--- src/rtl/tx_buffer_write_arbiter.sv ---
// tx_buffer_write_arbiter: round-robin whole-frame arbiter for the TX frame buffer write port
module tx_buffer_write_arbiter #(
    parameter int ADDR_W = 9,
    parameter int MAX_FRAME_QW = 190
) (
    input  logic              clk,
    input  logic              reset,
    input  logic              req0,
    input  logic [ADDR_W:0]   len0,
    output logic              gnt0,
    input  logic              wr_valid0,
    input  logic [63:0]       wr_data0,
    input  logic              req1,
    input  logic [ADDR_W:0]   len1,
    output logic              gnt1,
    input  logic              wr_valid1,
    input  logic [63:0]       wr_data1,
    output logic              mem_wr_en,
    output logic [ADDR_W-1:0] mem_wr_addr,
    output logic [63:0]       mem_wr_data,
    output logic [ADDR_W:0]   commited_wr_addr,
    input  logic [ADDR_W:0]   commited_rd_addr,
    output logic              len_err
);
    typedef enum logic [1:0] {IDLE, XFER, COMMIT} state_t;
    localparam logic [ADDR_W:0] one = (ADDR_W+1)'(1);
    localparam logic [ADDR_W:0] depth = one << ADDR_W;
    localparam logic [ADDR_W:0] max_len = (ADDR_W+1)'(MAX_FRAME_QW);
    state_t state, state_n;
    logic [ADDR_W:0] wr_ptr, count, used, free;
    logic last_served, req0_d, req1_d;
    logic legal0, legal1, elig0, elig1, grant, pick, accept, last;

    // free space, eligibility, grant choice and next state from registered values
    always_comb begin
        used = wr_ptr - commited_rd_addr;
        free = depth - used;
        legal0 = len0 != '0 && len0 <= max_len;
        legal1 = len1 != '0 && len1 <= max_len;
        elig0 = req0 && legal0 && len0 <= free;
        elig1 = req1 && legal1 && len1 <= free;
        grant = state == IDLE && (elig0 || elig1);
        pick = (elig0 && elig1) ? !last_served : elig1;
        accept = state == XFER && (last_served ? wr_valid1 : wr_valid0);
        last = accept && count == one;
        state_n = (state == IDLE && grant) ? XFER :
                  last ? COMMIT :
                  (state == COMMIT) ? IDLE : state;
    end

    // state register
    always_ff @(posedge clk or posedge reset) begin
        if (reset) state <= IDLE;
        else state <= state_n;
    end

    // grant ownership, write streaming, pointer publication and length-error pulse
    always_ff @(posedge clk or posedge reset) begin
        if (reset) begin
            gnt0 <= 1'b0;
            gnt1 <= 1'b0;
            mem_wr_en <= 1'b0;
            mem_wr_addr <= '0;
            mem_wr_data <= '0;
            commited_wr_addr <= '0;
            len_err <= 1'b0;
            wr_ptr <= '0;
            count <= '0;
            last_served <= 1'b0;
            req0_d <= 1'b0;
            req1_d <= 1'b0;
        end else begin
            req0_d <= req0;
            req1_d <= req1;
            len_err <= (req0 && !req0_d && !legal0) || (req1 && !req1_d && !legal1);
            mem_wr_en <= accept;
            if (grant) begin
                last_served <= pick;
                count <= pick ? len1 : len0;
                gnt0 <= !pick;
                gnt1 <= pick;
            end
            if (accept) begin
                mem_wr_addr <= wr_ptr[ADDR_W-1:0];
                mem_wr_data <= last_served ? wr_data1 : wr_data0;
                wr_ptr <= wr_ptr + one;
                count <= count - one;
            end
            if (last) begin
                gnt0 <= 1'b0;
                gnt1 <= 1'b0;
            end
            if (state == COMMIT) commited_wr_addr <= wr_ptr;
        end
    end
endmodule

--- config.mk ---
export PLATFORM = asap7
export DESIGN_NAME = tx_buffer_write_arbiter
export DESIGN_NICKNAME = d
export VERILOG_FILES = /design/src/rtl/tx_buffer_write_arbiter.sv
export SDC_FILE = /design/constraint.sdc
export NUM_CORES = 1
export LEC_CHECK = 0
export BUFFER_PORTS_ARGS = -buffer_cell BUFx2_ASAP7_75t_R
export CAP_MARGIN = 20
export CORE_MARGIN = 1.5
export CORE_UTILIZATION = 30
export CORNER = TC
export CTS_BUF_LIST = BUFx2_ASAP7_75t_R BUFx4_ASAP7_75t_R BUFx8_ASAP7_75t_R
export CTS_CLUSTER_SIZE = 30
export DETAILED_ROUTE_END_ITERATION = 8
export SETUP_SLACK_MARGIN = 20.0
export SLEW_MARGIN = 20
export SYNTH_ARGS = -nofsm -noshare
export SYNTH_HDL_FRONTEND = slang
export SYNTH_SLANG_ARGS = --single-unit
--- constraint.sdc ---
# times in ps, capacitances in fF
create_clock -name clk -period 705 [get_ports clk]
set_input_delay 35.25 -clock clk [delete_from_list [all_inputs] [get_ports clk]]
set_output_delay 35.25 -clock clk [all_outputs]
set_load 3 [all_outputs]
==> results of run 1 <==
## stage by stage
stage	hold WS, ps	cell area, um2
2_1_floorplan	24.87	117.9
3_3_place_gp	45.64	136.7
3_5_place_dp	45.36	136.7
4_1_cts	0.2435	147.8
5_1_grt	0.1163	149.3
6_report	5.785	149.3
## cell families (layout without fill, tap and decap cells)
group                    after synthesis  count (layout)
AO/OA/AOI/OAI                        252             252
XOR/XNOR                              44              44
adder cells (fa/ha/maj)               12              12
buffers and inverters                242             601
flip-flops                           112             112
other                                  1             112
AND/OR/NAND/NOR                      208             208
## critical path: cells and delay by family, from the launching register on
| family | cells | cell delay [ps] |
|---|---|---|
| DFF | 1 | 61 |
| buffers and inverters | 2 | 69 |
| AOI/OAI and AO/OA | 6 | 233 |
| and+or+nand+nor | 3 | 121 |
| adders and majority gates | 1 | 50 |
| xor gates and xnor gates | 2 | 71 |
## flip-flops by register name (all words and copies together) (netlist names)
| signal | count |
|---|---|
| count | 10 |
| len_err | 1 |
| mem_wr_addr | 9 |
| mem_wr_en | 1 |
| commited_wr_addr | 10 |
| gnt0 | 1 |
| last_served | 1 |
| gnt1 | 1 |
| req0_d | 1 |
| req1_d | 1 |
| mem_wr_data | 64 |
| state | 2 |
| wr_ptr | 10 |
## worst paths after layout
| path | depth (start not counted) | end | startpoint |
|---|---|---|---|
| setup / recovery | 14 | gnt0$_DFFE_PP0P_ | wr_ptr[5]$_DFFE_PP0P_ |
| hold / removal | 4 | mem_wr_data[57]$_DFFE_PP0P_ | wr_data0[57] |
| setup reg to reg | 14 | gnt0$_DFFE_PP0P_ | wr_ptr[5]$_DFFE_PP0P_ |
| hold reg to reg | 1 | mem_wr_data[55]$_DFFE_PP0P_ | mem_wr_data[55]$_DFFE_PP0P_ |
| max in group asynchronous | 7 | mem_wr_addr[6]$_DFFE_PP0P_ | reset |
| min in group asynchronous | 5 | mem_wr_en$_DFF_PP0_ | reset |
## placed cells by master (no fill, tap or decap), types with 25 or more instances in the layout
| cell type | count |
|---|---|
| TIEHIx1 | 112 |
| AO21x1 | 31 |
| AND2x2 | 28 |
| OA211x2 | 78 |
| NAND2x1 | 106 |
| OA21x2 | 25 |
| AOI21x1 | 69 |
| INVx1 | 184 |
| BUFx2 | 387 |
| DFFASRHQNx1 | 112 |
## power groups by stage
stage	sequential, uW	clock (uW)	combinational [uW]
2_1_floorplan	366	0	724
3_3_place_gp	384	0	843
3_5_place_dp	386	0	847
4_1_cts	379	97.3	901
5_1_grt	384	104	953
6_report	378	93.7	909
## timing repair
item | 4_1_cts | 5_1_grt
hold endpoints to repair | 68 | 32
hold buffers | 133 | 2
endpoints found under the setup margin | 0 | 0
## cell type report
cell class / instances / share of cell area, %
Timing Repair Buffer: 399 / 20.29
Tap cell: 142 / 2.774
Multi-Input combinational cell: 516 / 38.71
Inverter: 187 / 5.529
Clock inverter: 4 / 0.2540
Tie cell: 112 / 3.282
Sequential cell: 112 / 28.45
Clock buffer: 11 / 0.7131
## metal layers
metal  share of wire, %  vias to the layer above
M1                    -                     3657
M2                   41                     5203
M3                   42                      593
M4                   12                      107
M5                  3.8                        0
M6                    0                        0
M7                    0                        -
==> out/results.env, run 1 <==
STATUS='complete, no violations'
POST-SYNTH-TOP-AREA-FRACTION_PCT=37.57
MAXSLEWVIOLCOUNT=0
MAXCAPVIOLCOUNT=0
DIE_W_UM=22.41
WL_M3_MM=1.292
SEQUENTIALPOWERSHARE_PCT=27.4
CTS_NUM_SINKS=112
SYNTH_COMPOUND_AREA_SHARE_PCT=26.42
SYNTH_CELLS=871
PLACED_CELLS=1329
PRE_CTS_SLACK_PS=89.89
CP.REQUIRED_PS=759
WORSTMARGINPINSLEW_PS=247.6
MAX-VDD-IR-DROP_V=0.003402
FIRST_PASS_GRT_WIRE_LENGTH_MM=4.658
SYNTH-SEQ-AREA-SHARE_PCT=37.57
CLOCK-ROOT-BUFFER='BUFx4'
CLK_PIN_SLEW_PS=34
COMBINATIONALPOWERSHARE_PCT=65.8
GLOBAL_ROUTE.OVERFLOW_TOTAL=0
SYNTH_XOR_AREA_SHARE_PCT=6.283
FINALCRITICALPERIOD_PS=626.9
DP_HPWL_MM=2.297
FIN_TOTAL_PWR_uW=1380
DOMINANTREGCELLSYNTH='DFFASRHQNx1'
ROUTE.LAYER.M2.WL_MM=1.260
CLOCK_TREE_FROM_TRITONCTS='done'
POSTCTSRESIZEDCELLS=0
FINAL-SEQ-AREA_UM2=42.46
CLOCK_SKEW_PS=6.355
FINISH.CELL_COUNT_WITHOUT_FILLERS=1483
SOURCE_TO_SINK_CLOCK_DELAY_AT_THE_LATER_PIN_OF_THE_WORST_SKEW_PAIR_PS=71
FILL_CELLS=1898
GRTUSAGEM4_PCT=3.238
POSTROUTEANTENNANETS=0
SYNTH-SEQ-CELLS=112
DRT_FIRST_ITER_VIOLATIONS=293
FLOORPLAN.ROWS=71
INSERTEDDIODECOUNT=0
TOP_CELL_TYPES_BY_OCCURRENCE_AFTER_SYNTHESIS='INVx1 (187), DFFASRHQNx1 (112), NAND2x1 (106), OA211x2 (78), AOI21x1 (69)'
DRIVE_ABOVE_1_SHARE_PCT=46.09
YS_TYPES=39
GP_CONGESTION=0.5496
YOSYSMOSTFREQUENTCELL='INVx1'
DIE_AREA_UM2=502.1
FINALWIRELENGTH_MM=3.042
FINISH.UTILIZATION_PCT=40.16
POWER.SHARE.SWITCHING_PCT=43.93
CELLPOWERDENSITY_nW_PER_UM2=9246
M4WIRELENGTH_UM=374
MULTI_INPUT_COMB_AREA_UM2=57.78
SYNTH_AREA_LEADERS='DFFASRHQNx1 (38%), NAND2x1 (8.2%), OA211x2 (8.1%), INVx1 (7.2%), AOI21x1 (7.1%)'
GLOBAL_ROUTE.USAGE.TOTAL_PCT=7.130
ROUTEDWLPERCELL_UM=2.051
NUM_VIAS=9560
AREA_DELTA_SYNTH_FINAL_PCT=32.07
BUSIEST_LAYER='M2'
FINAL_SETUP_TNS_PS=0
GLOBALROUTEM3UTIL_PCT=12.47
SYNTH.YOSYS.WARNINGS=1
CPPEAKSTAGEDELAY_PS=61
FINALCRITPERIODSHARE_PCT=88.92
GLOBAL_ROUTE_TRACK_USAGE_ON_M2_PCT=17.38
FINAL_NETS=1503
DIE_Y_UM=22.41
TIMING.CRITICAL_PATH.CELLS='BUFx3 > AND2x2 > FAx1 > INVx1 > AO32x1 > AO32x1 > AO21x1 > XNOR2x1 > XNOR2x1 > OR5x1 > OA22x2 > OA211x2 > NAND3x2 > OA211x2'
CRITICAL_PATH_FANOUTS_MAX=17
DRT-VIAS-PER-INSTANCE=6.446
SYNTH-SIMPLE-AREA-SHARE_PCT=16.90
GRT_START_MAX_NET_PINS=119
SETUP.WORST_PATH.END_CLASS='register'
EFFECTIVE_UTILIZATION_AT_FLOORPLAN_PCT=30.41
WORST_SLEW_MARGIN_REL_PCT=22.62
POWER.NET_SWITCHING_uW=606.2
SYNTH_COMB_AREA_LEADER='compound AO/OA/AOI/OAI gates'
PORT_BUFFERS=250
SETUP_WS_PS=78.14
CTS-HTREE-LEVELS=3
SYNTH_FA_HA_AREA_SHARE_PCT=1.522
POSTCTSSETUPBUFFERS=0
PIN_COUNT=251
TOTAL_CLOCK_BUFFERS_CREATED_BY_CTS=9
FMAX_MHz=1595
ITERATION_COUNT_OF_THE_INITIAL_DETAILED_ROUTING_PASS=4
YOSYSTOPAREACELL='DFFASRHQNx1'
ARRIVAL_PS=681
CLOCKPOWERSHARE_PCT=6.8
DRCVIOLATIONCOUNT=0
SYNTH-ASYNC-RESET-RATIO_PCT=100.0
P_INT_uW=773.6
CRITPATHKIND='register to register'
SYN_AVG_CELL_AREA_UM2=0.1297
NETLIST_AREA_UM2=113.0
CLASS_OF_THE_MOST_CRITICAL_HOLD_TIMING_PATH='input pin to register'
STARTPOINT_TYPE='register'
CP_SLOWEST_CELL='OA211x2'
REPORT.FINAL.SETUP_VIOL=0
POWER.STATIC_LEAKAGE_uW=0.1060
RSZ0062_AT_GRT='no'
FINAL-HOLD-VIOLATION-COUNT=0
MAX-CLOCK-PATH-BUFFERS=2
VIAS_IN_THE_FIRST_GLOBAL_ROUTE=8559
DESIGN.CORE.AREA_UM2=371.6
R2R_SETUP_SLACK_PS=78
Note: power is estimated with default switching activity, not from simulation.
==> inputs of run 2 (changes only) <==
--- a/config.mk
+++ b/config.mk
@@ -7,10 +7,9 @@
 export LEC_CHECK = 0
 export BUFFER_PORTS_ARGS = -buffer_cell BUFx2_ASAP7_75t_R
 export CAP_MARGIN = 20
-export CORE_MARGIN = 1.5
 export CORE_UTILIZATION = 30
 export CORNER = TC
-export CTS_BUF_LIST = BUFx2_ASAP7_75t_R BUFx4_ASAP7_75t_R BUFx8_ASAP7_75t_R
+export CTS_BUF_LIST = BUFx8_ASAP7_75t_R
 export CTS_CLUSTER_SIZE = 30
 export DETAILED_ROUTE_END_ITERATION = 8
 export SETUP_SLACK_MARGIN = 20.0
==> run 2 against run 1 <==
Register-to-register slack better by 13 ps; via count down 8.3%; maximum frequency up 2.1%; sequential power about the same; clock skew down 1.7 ps; critical endpoint unchanged; largest cell class unchanged.
==> out/results.env, run 2 (synthesis gave the netlist of run 1 again) <==
WORST_SLEW_MARGIN_REL_PCT=26.49  # +3.9 points
FMAX_MHz=1629  # +2.1%
ARRIVAL_PS=657  # -24 ps
WORSTMARGINPINSLEW_PS=235.2  # -12.41 ps
COMMONEST_NON_FILL_NON_TAP_CELLS_IN_THE_LAYOUT='BUFx2 (254), INVx1 (186), DFFASRHQNx1 (112), TIEHIx1 (112), NAND2x1 (106)'
CP_SLOWEST_CELL='DFFASRHQNx1'
MAXCAPVIOLCOUNT=0  # unchanged
DP_HPWL_MM=2.169  # -5.6%
FINAL.HOLD.WORST_SLACK_PS=11.67  # +5.888 ps
MAX_FFS_PER_REGISTER=64  # unchanged
FINAL_SETUP_TNS_PS=0  # unchanged
EFFECTIVE_UTILIZATION_AT_FLOORPLAN_PCT=30.49  # +0.085 points
DRCVIOLATIONCOUNT=0  # unchanged
CLOCK-ROOT-BUFFER='BUFx8'
WORST_HOLD_PATH.NUM_CELLS=4  # unchanged
AREA_DELTA_SYNTH_FINAL_PCT=23.69
CRITICAL_PATH_FANOUTS_MAX=17  # unchanged
FINAL_NETS=1369  # -8.9%
DESIGN.CORE.AREA_UM2=370.6  # -0.28%
CTS_NUM_SINKS=112  # unchanged
WORST_PATH_DOMINANT_CELL_FAMILY='compound AO/OA/AOI/OAI gates'
POWER.STATIC_LEAKAGE_uW=0.09566  # -9.7%
GLOBAL_ROUTE.OVERFLOW_TOTAL=0  # unchanged
R2R_SETUP_SLACK_PS=91  # +13 ps
GRT_START_MAX_NET_PINS=105  # -12%
CLOCK_TREE_FROM_TRITONCTS='done'
REGMOSTFLOPS='mem_wr_data'
CRITPATHKIND='register to register'
POSTCTSSETUPBUFFERS=0  # unchanged
ROUTEDWLPERCELL_UM=2.079  # +1.3%
REPORT.FINAL.SETUP_VIOL=0  # unchanged
FINALCRITPERIODSHARE_PCT=87.09  # -1.8 points
CELLPOWERDENSITY_nW_PER_UM2=9640  # +4.3%
INSERTEDDIODECOUNT=0  # unchanged
DIE_Y_UM=21.41  # -4.5%
DRT-VIAS-PER-INSTANCE=6.493  # +0.73%
FLOORPLAN.ROWS=71  # unchanged
CRIT-REG2REG-CAPTURE='gnt0$_DFFE_PP0P_'
DIE_W_UM=21.41  # -4.5%
MAX-CLOCK-PATH-BUFFERS=2  # unchanged
CLK_PIN_SLEW_PS=24  # -10 ps
FINALWIRELENGTH_MM=2.806  # -7.8%
GLOBAL_ROUTE.USAGE.TOTAL_PCT=7.332  # +0.20 points
CTS-HTREE-LEVELS=3  # unchanged
ITERATION_COUNT_OF_THE_INITIAL_DETAILED_ROUTING_PASS=6  # +2
TIMING.CRITICAL_PATH.CELLS='AND2x2 > FAx1 > BUFx3 > INVx1 > AO32x1 > AO32x1 > AO21x1 > XNOR2x1 > XNOR2x1 > OR5x1 > OA22x2 > OA211x2 > NAND3x2 > OA211x2'
SETUP.WORST_PATH.END_CLASS='register'
WORST_R2R_START='wr_ptr[5]$_DFFE_PP0P_'
DRIVE_ABOVE_1_SHARE_PCT=39.98  # -6.1 points
VIAS_IN_THE_FIRST_GLOBAL_ROUTE=8003  # -6.5%
TIMING.HOLD.WORST.START='wr_data0[57]'
FINAL-HOLD-VIOLATION-COUNT=0  # unchanged
DRT_FIRST_ITER_VIOLATIONS=159  # -46%
POSTROUTEANTENNANETS=0  # unchanged
CTSHOLDBUFFERS=4  # -97%
POSTCTSRESIZEDCELLS=0  # unchanged
CPPEAKSTAGEDELAY_PS=61  # about the same
RSZ0062_AT_GRT='no'
MAXSLEWVIOLCOUNT=0  # unchanged
GP_CONGESTION=0.5465  # -0.56%
STATUS='complete, no violations'
PIN_COUNT=251  # unchanged
NUM_VIAS=8766  # -8.3%
DIE_AREA_UM2=458.3  # -8.7%
CLOCK_SKEW_PS=4.635  # -1.721 ps
FIRST_PASS_GRT_WIRE_LENGTH_MM=4.277  # -8.2%
STARTPOINT_TYPE='register'
WHS_ENDPOINT='mem_wr_data[57]$_DFFE_PP0P_'
TIMING.REG2REG.WORST_PATH_DEPTH=14  # unchanged
FINAL_COMMON_CELL='BUFx2'
CLASS_OF_THE_MOST_CRITICAL_HOLD_TIMING_PATH='input pin to register'
CRITPATHBUFINV=2  # unchanged
MAX-VDD-IR-DROP_V=0.002174  # -36%
SOURCE_TO_SINK_CLOCK_DELAY_AT_THE_LATER_PIN_OF_THE_WORST_SKEW_PAIR_PS=59  # -12 ps
FINALCRITICALPERIOD_PS=614.0  # -12.87 ps
TOTAL_CLOCK_BUFFERS_CREATED_BY_CTS=9  # unchanged
CP.REQUIRED_PS=748  # -11 ps
FILL_CELLS=1886  # -0.63%
PORT_BUFFERS=250  # unchanged
-- run 2: cell count changes in the layout (fill, tap and decap cells not counted), sizes merged --
cell  before  now
INV      191  193
BUF      410  275
-- run 2: worst min-delay path, stage by stage --
cell     delay (ps)
BUFx2            15
INVx1             6
OA211x2          24
AOI21x1           9
-- run 2: routing by layer --
metal	global-route usage, %	part of all wire (%)	wire length [um]	up-vias
M7	0	0	0	-
M6	0	0	0	0
M5	2.470	4.2	118	2
M4	3.010	13	362	105
M3	12.47	41	1158	539
M2	18.41	42	1167	4732
M1	-	-	-	3388
-- run 2: metrics by stage --
stage | worst slack, ps | power [uW] | utilization [%] | instances | area [um2]
after floorplan | 102.0 | 1089 | - | 982 | 117.9
after global placement | 100.4 | 1223 | 36.88 | 1328 | 136.7
after detailed placement | 94.14 | 1229 | 36.88 | 1328 | 136.7
after CTS | 91.39 | 1347 | 37.54 | 1348 | 139.1
after global routing | 69.51 | 1408 | 37.72 | 1350 | 139.8
final | 91.01 | 1347 | 37.72 | 1350 | 139.8
-- run 2: where the power goes --
group	total, uW	internal [uW]	switching (uW)	leakage [uW]
clock network	118	51.7	66.7	0.00285
registers	379	305	73.7	0.0204
logic	850	398	452	0.0724
total	1350	755	592	0.0957
-- run 2: how the worst max path moves through the flow --
| stage | cells after the start | end | from | slack [ps] |
|---|---|---|---|---|
| 3_3_place_gp | 14 | count[7]$_DFFE_PP0P_ | wr_ptr[5]$_DFFE_PP0P_ | 100 |
| 4_1_cts | 12 | gnt0$_DFFE_PP0P_ | wr_ptr[1]$_DFFE_PP0P_ | 91 |
| 6_report | 14 | gnt0$_DFFE_PP0P_ | wr_ptr[5]$_DFFE_PP0P_ | 91 |
| 2_1_floorplan | 17 | count[7]$_DFFE_PP0P_ | wr_ptr[5]$_DFFE_PP0P_ | 102 |
| 3_5_place_dp | 14 | gnt0$_DFFE_PP0P_ | wr_ptr[5]$_DFFE_PP0P_ | 94 |
| 5_1_grt | 14 | gnt0$_DFFE_PP0P_ | wr_ptr[5]$_DFFE_PP0P_ | 70 |
-- run 2: layout make-up --
class | count | area (um2) | area share (%)
inverters | 187 | 8.252 | 5.904
clock inverters | 6 | 0.4374 | 0.3129
flip-flops and latches | 112 | 42.46 | 30.37
tie cells | 112 | 4.899 | 3.505
well taps | 142 | 4.141 | 2.962
multi-input cells | 516 | 57.78 | 41.34
clock buffers | 10 | 1.750 | 1.252
repair buffers | 265 | 20.06 | 14.35
==> inputs of run 3 (changes only) <==
==> constraint.sdc (replaced) <==
# times in ps, capacitances in fF
create_clock -name clk -period 640 [get_ports clk]
set_input_delay 32 -clock clk [delete_from_list [all_inputs] [get_ports clk]]
set_output_delay 32 -clock clk [all_outputs]
set_load 3 [all_outputs]
==> run 3 against run 2 <==
Clock-buffer cell count did not move; global-route usage fell by 0.062 points; via count rose by 1.4%; maximum frequency rose by 3.9%.
==> out/results.env, run 3 (synthesis gave the netlist of run 1 again) <==
DRCVIOLATIONCOUNT=0  # unchanged
COMMONEST_NON_FILL_NON_TAP_CELLS_IN_THE_LAYOUT='BUFx2 (255), INVx1 (186), DFFASRHQNx1 (112), TIEHIx1 (112), NAND2x1 (106)'
STATUS='complete, no violations'
P_INT_uW=850.6  # +13%
CLOCK-ROOT-BUFFER='BUFx8'
FIRST_PASS_GRT_WIRE_LENGTH_MM=4.275  # about the same
FINALCRITPERIODSHARE_PCT=92.32  # +5.2 points
PRE_CTS_SLACK_PS=53.96  # -40.18 ps
FINAL_COMMON_CELL='BUFx2'
DESIGN.CORE.AREA_UM2=370.6  # unchanged
CTS_NUM_SINKS=112  # unchanged
TOTAL_CLOCK_BUFFERS_CREATED_BY_CTS=9  # unchanged
SETUP.WORST_PATH.END_CLASS='register'
DRT_FIRST_ITER_VIOLATIONS=249  # +57%
FINAL_NETS=1375  # +0.44%
CLOCKPOWERSHARE_PCT=8.7  # about the same
GLOBAL_ROUTE.USAGE.TOTAL_PCT=7.270  # -0.062 points
CP.REQUIRED_PS=681  # -67 ps
MAXSLEWVIOLCOUNT=0  # unchanged
FMAX_MHz=1692  # +3.9%
FINAL_CELL_AREA_UM2=141.4  # +1.2%
NUM_VIAS=8893  # +1.4%
CLOCK_TREE_FROM_TRITONCTS='done'
GRT_START_MAX_NET_PINS=129  # +23%
WORST_SLEW_MARGIN_REL_PCT=43.45  # +17 points
DP_HPWL_MM=2.149  # -0.93%
MAXCAPVIOLCOUNT=0  # unchanged
PLACEMENT.CELL_AREA_UM2=136.9  # +0.17%
STARTPOINT_TYPE='register'
DRT-VIAS-PER-INSTANCE=6.558  # +1.0%
DIE_AREA_UM2=458.3  # unchanged
POWER.SHARE.SWITCHING_PCT=43.55  # -0.38 points
CELLPOWERDENSITY_nW_PER_UM2=10660  # +11%
INSERTEDDIODECOUNT=0  # unchanged
GLOBAL_ROUTE.OVERFLOW_TOTAL=0  # unchanged
DRIVE_ABOVE_1_SHARE_PCT=40.28  # +0.30 points
PORT_BUFFERS=250  # unchanged
MAX_FFS_PER_REGISTER=64  # unchanged
ROUTEDWLPERCELL_UM=2.067  # -0.55%
WORSTMARGINPINSLEW_PS=181.0  # -54.25 ps
POSTROUTEANTENNANETS=0  # unchanged
FINALCRITICALPERIOD_PS=590.9  # -23.13 ps
SETUP_WS_PS=49.14  # -41.87 ps
DIE_Y_UM=21.41  # unchanged
FILL_CELLS=1871  # -0.80%
FINAL.HOLD.WORST_SLACK_PS=9.705  # -1.968 ps
CTS-HTREE-LEVELS=3  # unchanged
AREA_DELTA_SYNTH_FINAL_PCT=25.12
ARRIVAL_PS=632  # -25 ps
FLOORPLAN.ROWS=71  # unchanged
CRITICAL_PATH_FANOUTS_MAX=17  # unchanged
PIN_COUNT=251  # unchanged
SOURCE_TO_SINK_CLOCK_DELAY_AT_THE_LATER_PIN_OF_THE_WORST_SKEW_PAIR_PS=59  # about the same
CRITPATHKIND='register to register'
RSZ0062_AT_GRT='no'
CLASS_OF_THE_MOST_CRITICAL_HOLD_TIMING_PATH='input pin to register'
MAX-CLOCK-PATH-BUFFERS=2  # unchanged
GP_CONGESTION=0.5514  # +0.90%
POSTCTSSETUPBUFFERS=0  # unchanged
CLOCK_SKEW_PS=4.234  # -0.4003 ps
EFFECTIVE_UTILIZATION_AT_FLOORPLAN_PCT=30.49  # unchanged
REPORT.FINAL.SETUP_VIOL=0  # unchanged
FINAL_SETUP_TNS_PS=0  # unchanged
COMBINATIONALPOWERSHARE_PCT=63.7  # +0.6 points
SEQUENTIALPOWERSHARE_PCT=27.7  # -0.4 points
CLK_PIN_SLEW_PS=21  # -3 ps
FINALWIRELENGTH_MM=2.803  # -0.11%
MAX-VDD-IR-DROP_V=0.002897  # +33%
POWER.NET_SWITCHING_uW=656.4  # +11%
POWER.STATIC_LEAKAGE_uW=0.09819  # +2.6%
FINAL-HOLD-VIOLATION-COUNT=0  # unchanged
ITERATION_COUNT_OF_THE_INITIAL_DETAILED_ROUTING_PASS=4  # -2
DIE_W_UM=21.41  # unchanged
REGMOSTFLOPS='mem_wr_data'
POSTCTSRESIZEDCELLS=0  # unchanged
VIAS_IN_THE_FIRST_GLOBAL_ROUTE=8123  # +1.5%
## run 3: cell count changes in the layout (fill, tap and decap cells not counted), sizes merged
cell,delta
BUF,+6
## run 3: cell type report
| type | count | area [um2] | share of cell area (%) |
|---|---|---|---|
| clock buffer | 10 | 1.750 | 1.237 |
| clock inverter | 6 | 0.4374 | 0.3093 |
| inverter | 187 | 8.252 | 5.836 |
| multi-input combinational | 516 | 57.78 | 40.86 |
| sequential | 112 | 42.46 | 30.03 |
| tap | 142 | 4.141 | 2.928 |
| tie | 112 | 4.899 | 3.465 |
| timing repair buffer | 271 | 21.68 | 15.33 |
## run 3: through the flow
stage	utilization, %	instances	power, uW
finish	38.15	1356	1507
global route	38.15	1356	1572
CTS	37.61	1350	1493
detailed placement	36.94	1330	1362
global placement	36.94	1330	1355
floorplan	-	982	1200
## run 3: worst paths after layout
path,start,slack (ps),cells after the start,end
max,wr_ptr[1]$_DFFE_PP0P_,49,13,gnt0$_DFFE_PP0P_
min,wr_data0[39],10,4,mem_wr_data[39]$_DFFE_PP0P_
max reg2reg,wr_ptr[1]$_DFFE_PP0P_,49,13,gnt0$_DFFE_PP0P_
min reg2reg,mem_wr_data[7]$_DFFE_PP0P_,57,1,mem_wr_data[7]$_DFFE_PP0P_
max in group asynchronous,reset,515,5,mem_wr_data[63]$_DFFE_PP0P_
min in group asynchronous,reset,15,4,mem_wr_data[19]$_DFFE_PP0P_
## run 3: power by group through the flow
stage	combinational (uW)	clock [uW]	sequential (uW)
2_1_floorplan	797	0	403
3_3_place_gp	933	0	422
3_5_place_dp	938	0	424
4_1_cts	940	135	418
5_1_grt	1010	141	424
6_report	959	131	417
## run 3: layer usage
metal  global-route usage (%)  share of wire (%)  up-vias  wire length, um
M1                          -                  -     3401                -
M2                      18.59                 42     4872             1182
M3                      12.40                 41      514             1163
M4                      2.568                 12      102              336
M5                      2.452                4.3        4              120
M6                          0                  0        0                0
M7                          0                  0        -                0
## run 3: critical path, stage by stage, from the launching register on
cell,delay [ps]
DFFASRHQNx1,91
XOR2x2,52
OA21x2,25
FAx1,20
INVx1,17
AO32x1,40
AO21x1,31
XNOR2x1,40
XNOR2x1,31
OR5x1,56
OA22x2,31
OA211x2,61
NAND3x2,40
OA211x2,31
## run 3: timing repair
| action | in CTS | in global routing |
|---|---|---|
| hold buffers | 4 | 1 |
| setup endpoints to repair | 0 | 0 |
| hold endpoints to repair | 2 | 2 |
